`src/rtl/uart_tx_rx_monitor.sv`:
```
// uart_tx_rx_monitor
//   Receives the 8N1 byte stream on the SoC UART_TX pin and rebuilds the bytes
//   into a small FIFO that is drained with a valid/ready handshake. Framing
//   errors and FIFO overflow are flagged so software pass/fail text can be
//   checked in hardware.
// Ports
//   cpu_clk    : clock, all flops on the rising edge
//   porn       : asynchronous active-low reset
//   uart_line  : serial input, idle high
//   rx_data    : registered byte at the FIFO head
//   rx_valid   : FIFO not empty
//   rx_ready   : consumer accepts rx_data (pop on rx_valid & rx_ready)
//   fifo_level : number of bytes held
//   frame_err  : one-cycle pulse when the stop bit is sampled low
//   overflow   : sticky, set when a byte arrives while the FIFO is full
//   clr_ovf    : synchronous clear of overflow (a same-cycle set wins)
//   byte_cnt   : count of good bytes received, wraps
module uart_tx_rx_monitor #(
  parameter int unsigned BAUD_DIV   = 217,
  parameter int unsigned FIFO_DEPTH = 16
) (
  input  logic                          cpu_clk,
  input  logic                          porn,
  input  logic                          uart_line,
  output logic [7:0]                    rx_data,
  output logic                          rx_valid,
  input  logic                          rx_ready,
  output logic [$clog2(FIFO_DEPTH):0]   fifo_level,
  output logic                          frame_err,
  output logic                          overflow,
  input  logic                          clr_ovf,
  output logic [15:0]                   byte_cnt
);

  localparam int unsigned AW = $clog2(FIFO_DEPTH);
  localparam int unsigned CW = AW + 1;
  localparam logic [15:0] HALF_M1 = 16'(BAUD_DIV / 2 - 1);
  localparam logic [15:0] FULL_M1 = 16'(BAUD_DIV - 1);

  typedef enum logic [2:0] {IDLE, START, DATA, STOP, BREAK} state_t;

  state_t      state, state_next;
  logic        sync1, line_s;
  logic [15:0] bit_cnt;
  logic [2:0]  bit_idx;
  logic [7:0]  shreg;

  logic cnt_clr, idx_clr, shift_en, push_req, ferr_set;

  logic [7:0]    mem [FIFO_DEPTH];
  logic [AW-1:0] rd_ptr, wr_ptr, rd_next;
  logic [CW-1:0] count;
  logic          full, pop, do_push;

  // Two-flop synchronizer, idle-high reset so reset never looks like a start bit
  always_ff @(posedge cpu_clk or negedge porn) begin
    if (!porn) begin
      sync1  <= 1'b1;
      line_s <= 1'b1;
    end else begin
      sync1  <= uart_line;
      line_s <= sync1;
    end
  end

  always_ff @(posedge cpu_clk or negedge porn) begin
    if (!porn) state <= IDLE;
    else       state <= state_next;
  end

  always_comb begin
    state_next = state;
    cnt_clr    = 1'b0;
    idx_clr    = 1'b0;
    shift_en   = 1'b0;
    push_req   = 1'b0;
    ferr_set   = 1'b0;
    case (state)
      IDLE: begin
        cnt_clr = 1'b1;
        if (!line_s) state_next = START;
      end
      START: begin
        if (bit_cnt == HALF_M1) begin
          cnt_clr    = 1'b1;
          idx_clr    = 1'b1;
          state_next = line_s ? IDLE : DATA;
        end
      end
      DATA: begin
        if (bit_cnt == FULL_M1) begin
          cnt_clr  = 1'b1;
          shift_en = 1'b1;
          if (bit_idx == 3'd7) state_next = STOP;
        end
      end
      STOP: begin
        if (bit_cnt == FULL_M1) begin
          cnt_clr = 1'b1;
          if (line_s) begin
            push_req   = 1'b1;
            state_next = IDLE;
          end else begin
            ferr_set   = 1'b1;
            state_next = BREAK;
          end
        end
      end
      BREAK: begin
        // Stay here while the line is low so a held-low line cannot frame again
        cnt_clr = 1'b1;
        if (line_s) state_next = IDLE;
      end
      default: state_next = IDLE;
    endcase
  end

  always_ff @(posedge cpu_clk or negedge porn) begin
    if (!porn) begin
      bit_cnt   <= '0;
      bit_idx   <= '0;
      shreg     <= '0;
      frame_err <= 1'b0;
      byte_cnt  <= '0;
    end else begin
      bit_cnt   <= cnt_clr ? '0 : bit_cnt + 16'd1;
      if (idx_clr)       bit_idx <= '0;
      else if (shift_en) bit_idx <= bit_idx + 3'd1;
      if (shift_en)      shreg   <= {line_s, shreg[7:1]};
      frame_err <= ferr_set;
      if (push_req)      byte_cnt <= byte_cnt + 16'd1;
    end
  end

  assign full       = (count == CW'(FIFO_DEPTH));
  assign rx_valid   = (count != '0);
  assign fifo_level = count;
  assign pop        = rx_valid & rx_ready;
  assign do_push    = push_req & (~full | pop);
  assign rd_next    = pop ? rd_ptr + AW'(1) : rd_ptr;

  always_ff @(posedge cpu_clk) begin
    if (do_push) mem[wr_ptr] <= shreg;
  end

  always_ff @(posedge cpu_clk or negedge porn) begin
    if (!porn) begin
      rd_ptr   <= '0;
      wr_ptr   <= '0;
      count    <= '0;
      rx_data  <= '0;
      overflow <= 1'b0;
    end else begin
      rd_ptr <= rd_next;
      if (do_push) wr_ptr <= wr_ptr + AW'(1);
      case ({do_push, pop})
        2'b10:   count <= count + CW'(1);
        2'b01:   count <= count - CW'(1);
        default: count <= count;
      endcase
      // Registered head: when the new head slot is the one being written this
      // cycle (FIFO empty, or one entry popped), forward the incoming byte.
      if (do_push && (wr_ptr == rd_next)) rx_data <= shreg;
      else                                rx_data <= mem[rd_next];
      if (push_req && full && !pop) overflow <= 1'b1;
      else if (clr_ovf)             overflow <= 1'b0;
    end
  end

endmodule
```
`config.mk`:
```
export PLATFORM = asap7
export DESIGN_NAME = uart_tx_rx_monitor
export DESIGN_NICKNAME = d
export VERILOG_FILES = /design/src/rtl/uart_tx_rx_monitor.sv
export SDC_FILE = /design/constraint.sdc
export NUM_CORES = 1
export LEC_CHECK = 0
export ABC_CLOCK_PERIOD_IN_PS = 1320
export BUFFER_PORTS_ARGS = -buffer_cell BUFx3_ASAP7_75t_R
export CAP_MARGIN = 20
export CORE_ASPECT_RATIO = 1.25
export CORE_UTILIZATION = 40
export CORNER = TC
export DETAILED_ROUTE_END_ITERATION = 10
export SYNTH_ARGS = -nofsm -noshare
export SYNTH_HDL_FRONTEND = slang
export SYNTH_SLANG_ARGS = --single-unit
```
`constraint.sdc`:
```
# times in ps, capacitances in fF
create_clock -name cpu_clk -period 1320 [get_ports cpu_clk]
set_clock_uncertainty 20 [all_clocks]
set_input_delay 0 -clock cpu_clk [delete_from_list [all_inputs] [get_ports cpu_clk]]
set_output_delay 0 -clock cpu_clk [all_outputs]
set_load 0.5 [all_outputs]
```
==> results of run 1 <==
==> flip-flops by register name, indices dropped and copies added, names as in the netlist <==
signal and cells:
bit_cnt 16, state 3, mem 128, overflow 1
rd_ptr 4, wr_ptr 4, sync1 1, shreg 8
byte_cnt 16, frame_err 1, fifo_level 5, rx_data 8
bit_idx 3, line_s 1
==> per-layer routing <==
| layer | up-vias | global-route usage (%) |
|---|---|---|
| M1 | 3672 | - |
| M2 | 5605 | 20.47 |
| M3 | 424 | 19.02 |
| M4 | 26 | 2.018 |
| M5 | 0 | 1.887 |
| M6 | 0 | 0 |
| M7 | - | 0 |
==> power groups by stage <==
stage	Clock (mW)	Sequential, mW	Combinational (mW)
after CTS	0.150	0.177	0.185
final	0.148	0.177	0.186
after floorplan	0	0.180	0.157
after global routing	0.155	0.177	0.194
after global placement	0	0.182	0.183
after detailed placement	0	0.182	0.183
==> final timing paths <==
| kind | start | endpoint | slack, ps | depth (start not counted) |
|---|---|---|---|---|
| min reg2reg | sync1 | line_s | 28 | 1 |
| max in group asynchronous | porn | sync1 | 1173 | 9 |
| min | uart_line | sync1 | 10 | 8 |
| min in group asynchronous | porn | bit_cnt[7] | 22 | 9 |
| max | fifo_level[3] | rx_data[3] | 688 | 7 |
| max reg2reg | fifo_level[3] | rx_data[3] | 688 | 7 |
==> cells in the final DEF, fill, tap and decap left out, drive strengths merged <==
| master | n |
|---|---|
| INV | 74 |
| AO21 | 8 |
| OA211 | 35 |
| NAND2 | 33 |
| OR2 | 62 |
| AOI221 | 2 |
| OR5 | 6 |
| OA222 | 2 |
| AND2 | 155 |
| XOR2 | 5 |
| AND4 | 17 |
| AND3 | 25 |
| DFFHQN | 128 |
| OA22 | 28 |
| BUF | 89 |
| OAI21 | 13 |
| AOI211 | 10 |
| OR4 | 44 |
| AND5 | 4 |
| OA21 | 24 |
| AO32 | 2 |
| NOR3 | 3 |
| NOR2 | 21 |
| AO33 | 4 |
| XNOR2 | 24 |
| DFFASRHQN | 71 |
| AO22 | 1 |
| FA | 2 |
| TIEHI | 71 |
| OA31 | 4 |
| AOI21 | 134 |
| OR3 | 36 |
==> worst max-delay path: cells and delay by family, from the launching register on <==
family / cells / cell delay (ps)
flops: 1 / 81
simple gates: 3 / 299
compound gates: 2 / 125
buf+inv: 1 / 39
xor+xnor: 1 / 39
==> through the flow <==
step / hold slack (ps) / setup WS [ps] / power, mW / cells
finish: 9.909 / 688.1 / 0.5109 / 1293
global route: 2.599 / 671.3 / 0.5262 / 1293
CTS: 3.443 / 690.3 / 0.5124 / 1292
global placement: -15.86 / 708.3 / 0.3655 / 1238
floorplan: -46.67 / 885.3 / 0.3369 / 1091
detailed placement: -15.63 / 697.5 / 0.3658 / 1238
==> logic make-up (layout without fill, tap and decap cells) <==
| kind of cell | after synthesis | after routing | synth area share [%] |
|---|---|---|---|
| compound gates | 267 | 267 | 22.39 |
| xor+xnor | 29 | 29 | 3.186 |
| fa+ha+maj | 2 | 2 | 0.2788 |
| buf+inv | 117 | 163 | 4.789 |
| flops | 199 | 199 | 43.87 |
| other cells | 1 | 71 | 0.02987 |
| simple gates | 406 | 406 | 25.45 |
==> cell type report <==
| class | count | area [um2] |
|---|---|---|
| Fill cell | 1777 | 198.1 |
| Multi-Input combinational cell | 704 | 75.13 |
| Sequential cell | 199 | 64.24 |
| Timing Repair Buffer | 68 | 5.817 |
| Clock buffer | 21 | 4.651 |
| Tap cell | 156 | 4.549 |
| Tie cell | 71 | 3.106 |
| Inverter | 63 | 2.814 |
| Clock inverter | 11 | 0.9914 |
==> results.json, run 1 <==
{
  "status": "completed",
  "start_util_pct": 40.75,
  "p_sw_share_pct": 32.11,
  "die_h_um": 23.39,
  "dp_hpwl_um": 2207,
  "final_core_util_pct": 44.88,
  "htree_levels": 4,
  "ys_types": 38,
  "syn_area_per_cell_um2": 0.1434,
  "cpPeakStageDelay_ps": 165,
  "cts_buffers": 17,
  "cp.arrival_ps": 680,
  "io_buffer_count": 36,
  "setup_violations": 0,
  "synth_seq_area_share_pct": 43.87,
  "slew_violations": 0,
  "start_kind": "flip-flop",
  "die_w_um": 19.11,
  "synth_top_area_share_pct": 25.49,
  "dpl_cell_area_um2": 153.8,
  "leakage_nw": 147.3,
  "yosysMostFrequentCell": "AND2x2",
  "critPathSlowestCell": "NAND2x1",
  "insertion_delay_ps": 90,
  "synthTopCellsByArea": "DFFHQNx1 (25%), DFFASRHQNx1 (18%), AOI21x1 (11%)",
  "synth-seq-cells": 199,
  "layout_min_cycle_time_ps": 631.9,
  "drc": 0,
  "tightestPinTransition_ps": 269.3,
  "cts_tree": "done",
  "ctsLongestPathBuffers": 2,
  "power.density_nw_per_um2": 3168,
  "drt_first_pass_iters": 4,
  "wl_per_cell_um": 2.531,
  "p_clk_share_pct": 29.0,
  "cap_viol_max_count": 0,
  "grt_pass1_vias": 8834,
  "nets": 1131,
  "max-slew-margin-rel_pct": 15.83,
  "intPower_mw": 0.3467,
  "min_period_over_period_pct": 47.87,
  "syn2layout_area_growth_pct": 10.16,
  "cts-root-buf": "BUFx4",
  "dr_wl_m4_um": 215,
  "syn_area_um2": 146.4,
  "post-cts-setup-buffer-count": 0,
  "finalHoldViolations": 0,
  "viasPerCell": 7.523,
  "fp.dieArea_um2": 447.0,
  "num_antenna_cells": 0,
  "gr-total-overflow": 0,
  "ant_nets": 0,
  "cts_hold_buf": 22,
  "synth-main-ff-cell": "DFFHQNx1",
  "final_area_um2": 161.3,
  "rsz0062_at_grt": "no",
  "crit_fanout": 37,
  "ioPinCount": 37,
  "netlist_top_cells_count": "AND2x2 (155), AOI21x1 (134), DFFHQNx1 (128), DFFASRHQNx1 (71)",
  "totalWireLength_um": 3272,
  "fmax_mhz": 1583,
  "seqPwrFrac_pct": 34.6,
  "vias": 9727,
  "p_comb_share_pct": 36.4,
  "coreArea_um2": 359.4,
  "peakVddDrop_mv": 1.115,
  "crit_type": "flip-flop to flip-flop",
  "std_cell_rows": 78,
  "grt_pass1_wl_um": 5005,
  "final_layout_size_suffix_gt1_share_pct": 39.14,
  "track_usage_pct": 8.954,
  "hold_path.class": "input pin to flip-flop",
  "yosys.area.top_type": "DFFHQNx1",
  "power_switching_mw": 0.1641,
  "cts.sinks": 199,
  "cp-end-kind": "flip-flop",
  "highest_layer": "M5",
  "m2_length_um": 1300,
  "synthCells": 1021,
  "tns_ps": 0,
  "gp_congestion": 0.5581,
  "async_flop_share_pct": 35.68,
  "crit_path_frequent_cell": "AND5x2",
  "initialDrtViolationCount": 191,
  "critPathRequiredTime_ps": 1368,
  "crit_chain": "AND5x2, OAI21x1, NAND2x1, INVx1, XNOR2x2, AND5x2, OA31x2",
  "clk_pin_slew_worst_paths_ps": 19,
  "wl_m3_um": 1716,
  "synth_warnings": 1,
  "grt_max_degree": 72
}
No activity file was read; power rests on OpenSTA's default activity.
==> run 2, diff against run 1 <==
- ABC_CLOCK_PERIOD_IN_PS: 1320 -> 550
- clock period: 1320 -> 550 ps (I/O delays scaled with it)
==> results.json, run 2 (synthesized netlist as in run 1, its figures left out) <==
{
  "htree_levels": 4,
  "reg2reg_depth": 7,
  "grt_max_degree": 72,
  "nets": 1137,
  "cap_viol_max_count": 0,
  "finalHoldViolations": 0,
  "drc": 0,
  "layout_commonest_cell": "AND2x2",
  "crit_fanout": 22,
  "cts_buffers": 17,
  "status": "completed",
  "m2_length_um": 1298,
  "rsz0062_at_grt": "no",
  "regArea_um2": 64.24,
  "cts.sinks": 199,
  "die_w_um": 19.11,
  "tns_ps": 0,
  "dr_wl_m4_um": 210,
  "cts_tree": "done",
  "peakVddDrop_mv": 3.022,
  "dp_hpwl_um": 2278,
  "max-slew-margin-rel_pct": 18.68,
  "r2r-start": "fifo_level[3]",
  "fillCellCount": 1766,
  "wl_per_cell_um": 2.607,
  "gp_congestion": 0.5950,
  "largest_reg_flops": 128,
  "start_util_pct": 40.75,
  "gr-total-overflow": 0,
  "fmax_mhz": 2120,
  "layout_min_cycle_time_ps": 471.7,
  "timing.rr.end": "rx_data[5]",
  "multiInputGateArea_um2": 75.13,
  "io_buffer_count": 36,
  "cp.depth": 7,
  "crit_family": "simple AND/OR/NAND/NOR gates",
  "slew_violations": 0,
  "min_period_over_period_pct": 85.76,
  "leakage_nw": 149.2,
  "crit_type": "flip-flop to flip-flop",
  "syn2layout_area_growth_pct": 11.63,
  "num_antenna_cells": 0,
  "totalWireLength_um": 3386,
  "start_kind": "flip-flop",
  "die_h_um": 23.39,
  "drt_first_pass_iters": 4,
  "tightestPinTransition_ps": 260.2,
  "setup_violations": 0,
  "power.density_nw_per_um2": 7810,
  "clk_pin_slew_worst_paths_ps": 21,
  "viasPerCell": 7.490,
  "ant_nets": 0,
  "crit_path_frequent_cell": "OA211x2",
  "p_total_mw": 1.277,
  "cp.arrival_ps": 520,
  "final_layout_size_suffix_gt1_share_pct": 39.46,
  "critPathRequiredTime_ps": 598,
  "fp.dieArea_um2": 447.0,
  "track_usage_pct": 9.234,
  "cp-end-kind": "flip-flop",
  "highest_layer": "M5",
  "grt_pass1_vias": 9173,
  "largest-register": "mem",
  "cpPeakStageDelay_ps": 109,
  "wl_m3_um": 1841,
  "grt_pass1_wl_um": 5136,
  "layout_common_cells": "AND2x2 (155), AOI21x1 (134), DFFHQNx1 (128)",
  "critPathSlowestCell": "OR4x1",
  "hold_path.class": "input pin to async pin",
  "insertion_delay_ps": 90,
  "initialDrtViolationCount": 280,
  "r2r_setup_slack_ps": 78,
  "std_cell_rows": 78,
  "largest_registers": "mem (128), bit_cnt (16), byte_cnt (16)",
  "whs_ps": 5.220,
  "crit_chain": "AND5x2, OR4x1, OR2x2, OA211x2, OA211x2, AOI211x1, OA31x2",
  "coreArea_um2": 359.4,
  "ioPinCount": 37,
  "ctsLongestPathBuffers": 2,
  "vias": 9730,
  "cts-root-buf": "BUFx4",
  "path_buf_inv": 0
}
-- run 2: area by class of cell --
| type | instances | area share (%) |
|---|---|---|
| Multi-Input combinational cell | 704 | 45.96 |
| Sequential cell | 199 | 39.30 |
| Timing Repair Buffer | 74 | 3.889 |
| Clock buffer | 22 | 3.256 |
| Tap cell | 156 | 2.783 |
| Tie cell | 71 | 1.900 |
| Inverter | 63 | 1.722 |
| Clock inverter | 10 | 1.186 |
-- run 2: metal layers --
layer / GRT usage [%] / vias up
M1: - / 3684
M2: 20.29 / 5635
M3: 20.64 / 386
M4: 2.106 / 25
M5: 1.447 / 0
M6: 0 / 0
M7: 0 / -
-- run 2: worst max path at each step --
stage,endpoint,slack [ps],start
after floorplan,fifo_level[3],115,fifo_level[3]
after global placement,rx_data[3],96,fifo_level[3]
after detailed placement,rx_data[3],90,fifo_level[3]
after CTS,rx_data[1],86,fifo_level[3]
after global routing,rx_data[1],71,fifo_level[3]
final,rx_data[5],78,fifo_level[3]
-- run 2: where the power goes --
| group | internal, mW | switching, mW | total [mW] |
|---|---|---|---|
| clock | 0.219 | 0.176 | 0.395 |
| combinational | 0.237 | 0.221 | 0.458 |
| sequential | 0.408 | 0.0158 | 0.423 |
| total | 0.864 | 0.412 | 1.28 |
-- run 2: worst register-to-register path, stage by stage, from the launching register on --
cell	delay [ps]
DFFASRHQNx1	84
AND5x2	56
OR4x1	110
OR2x2	50
OA211x2	35
OA211x2	36
AOI211x1	25
OA31x2	36
-- run 2: per-stage QoR --
stage          instances  util [%]  setup slack (ps)  instance area, um2
6_report            1299     45.48             78.34               163.5
5_1_grt             1299     45.48             71.17               163.5
4_1_cts             1299     45.48             85.91               163.5
3_5_place_dp        1245     42.96             90.14               154.4
3_3_place_gp        1245     42.96             96.26               154.4
2_1_floorplan       1091         -             115.3               149.5
-- run 2: what timing repair did --
item                      CTS  global route
setup buffers               0             0
hold endpoints to repair   75             0
hold buffers               22             0
==> run 3, diff against run 2 <==
- CELL_PAD_IN_SITES_DETAIL_PLACEMENT: not set -> 1
- CELL_PAD_IN_SITES_GLOBAL_PLACEMENT: not set -> 1
- CORE_UTILIZATION: 40 -> 46
- PLACE_DENSITY_LB_ADDON: not set -> 0.1
- SKIP_CTS_REPAIR_TIMING: not set -> 1
==> results.json, run 3 (synthesized netlist as in run 1, its figures left out) <==
{
  "status": "completed",
  "drt_first_pass_iters": 4,
  "crit_chain": "AND5x2, OR4x1, BUFx3, OR2x2, OA211x2, OA211x2, AOI211x1, OA31x2",
  "clk_pin_slew_worst_paths_ps": 19,
  "min_period_over_period_pct": 84.03,
  "hold_path.class": "input pin to flip-flop",
  "die_h_um": 21.95,
  "worstHoldStart": "rx_ready",
  "cts_buffers": 17,
  "reg2reg_depth": 8,
  "wl_per_cell_um": 2.650,
  "cts_tree": "done",
  "intPower_mw": 0.8409,
  "track_usage_pct": 10.60,
  "pre_cts_ws_ps": 95.09,
  "fmax_mhz": 2164,
  "peakVddDrop_mv": 2.884,
  "ctsLongestPathBuffers": 2,
  "r2r_setup_slack_ps": 88,
  "grt_pass1_vias": 9094,
  "dp_hpwl_um": 2396,
  "layout_commonest_cell": "AND2x2",
  "gr-total-overflow": 0,
  "grt.m2_usage_pct": 23.82,
  "fillCellCount": 2020,
  "crit_type": "flip-flop to flip-flop",
  "busiest_layer": "M2",
  "grt_max_degree": 42,
  "m4_usage_pct": 2.115,
  "timing.rr.end": "rx_data[2]",
  "cts-root-buf": "BUFx4",
  "final_core_util_pct": 51.43,
  "max-slew-margin-rel_pct": 16.19,
  "fp.dieArea_um2": 394.1,
  "cp-end-kind": "flip-flop",
  "crit_path_frequent_cell": "OA211x2",
  "drc": 0,
  "leakage_nw": 147.8,
  "syn2layout_area_growth_pct": 10.29,
  "crit_family": "simple AND/OR/NAND/NOR gates",
  "num_antenna_cells": 0,
  "hold_depth": 7,
  "grt_pass1_wl_um": 5214,
  "start_kind": "flip-flop",
  "std_cell_rows": 73,
  "p_comb_share_pct": 36.8,
  "io_buffer_count": 36,
  "die_w_um": 17.96,
  "tns_ps": 0,
  "viasPerCell": 7.648,
  "coreArea_um2": 314.0,
  "power.density_nw_per_um2": 7673,
  "nets": 1138,
  "largest_reg_flops": 128,
  "largest_registers": "mem (128), bit_cnt (16), byte_cnt (16)",
  "layout_min_cycle_time_ps": 462.2,
  "cpPeakStageDelay_ps": 88,
  "tightestPinTransition_ps": 268.2,
  "r2r-start": "fifo_level[3]",
  "critPathSlowestCell": "OR4x1",
  "initialDrtViolationCount": 223,
  "multiInputGateArea_um2": 75.13,
  "p_sw_share_pct": 32.12,
  "cp.arrival_ps": 510,
  "min_to": "rd_ptr[0]",
  "rsz0062_at_grt": "no",
  "vias": 9866,
  "largest-register": "mem",
  "ant_nets": 0,
  "critPathRequiredTime_ps": 598,
  "layout_common_cells": "AND2x2 (155), AOI21x1 (134), DFFHQNx1 (128)",
  "m3_usage_pct": 23.21,
  "setup_ws_ps": 87.84,
  "seqPwrFrac_pct": 34.2,
  "ioPinCount": 37,
  "start_util_pct": 46.64,
  "path_buf_inv": 1,
  "crit_fanout": 16,
  "gp_congestion": 0.5900,
  "power_switching_mw": 0.3980,
  "final_layout_size_suffix_gt1_share_pct": 39.51,
  "insertion_delay_ps": 90,
  "finalHoldViolations": 0,
  "p_clk_share_pct": 29.0,
  "cts.sinks": 199,
  "setup_violations": 0,
  "slew_violations": 0,
  "regArea_um2": 64.24,
  "totalWireLength_um": 3419,
  "cap_viol_max_count": 0,
  "htree_levels": 4
}
## run 3: tightest hold or removal path: stages
cell and delay [ps]:
BUFx2 15, BUFx3 16, BUFx2 17, INVx1 30, OAI21x1 18, NAND2x1 17
INVx1 14
## run 3: metal layers
layer / up-vias / routed length (um)
M7: - / 0
M6: 0 / 0
M5: 0 / 38
M4: 29 / 198
M3: 409 / 1856
M2: 5741 / 1325
M1: 3687 / -
## run 3: power by group through the flow
stage                     Combinational [mW]  Sequential (mW)  Clock, mW
after global routing                   0.473            0.425      0.375
after CTS                              0.453            0.425      0.363
after floorplan                        0.377            0.432          0
after global placement                 0.451            0.437          0
final                                  0.456            0.424      0.359
after detailed placement               0.452            0.438          0
## run 3: how the worst max path moves through the flow
stage          slack, ps  cells after the start           from             to
2_1_floorplan        115                     10  fifo_level[3]  fifo_level[3]
3_3_place_gp         102                      8  fifo_level[3]     rx_data[2]
3_5_place_dp          95                      8  fifo_level[3]     rx_data[2]
4_1_cts               87                      8  fifo_level[3]     rx_data[2]
5_1_grt               75                      8  fifo_level[3]     rx_data[2]
6_report              88                      8  fifo_level[3]     rx_data[2]
## run 3: area by class of cell
type,instances,share of cell area [%]
inverters,63,1.743
repair buffers,75,3.873
multi-input cells,704,46.52
tie cells,71,1.923
clock inverters,7,0.3882
flip-flops and latches,199,39.78
clock buffers,25,3.133
well taps,146,2.636
## run 3: metrics by stage
| step | total power, mW | hold slack [ps] | instance area [um2] | cells |
|---|---|---|---|---|
| 6_report | 1.239 | 6.188 | 161.5 | 1290 |
| 5_1_grt | 1.273 | 4.940 | 161.5 | 1290 |
| 4_1_cts | 1.240 | -117.7 | 160.0 | 1269 |
| 3_5_place_dp | 0.8893 | -15.90 | 154.3 | 1237 |
| 3_3_place_gp | 0.8886 | -15.87 | 154.3 | 1237 |
| 2_1_floorplan | 0.8084 | -46.67 | 149.5 | 1091 |
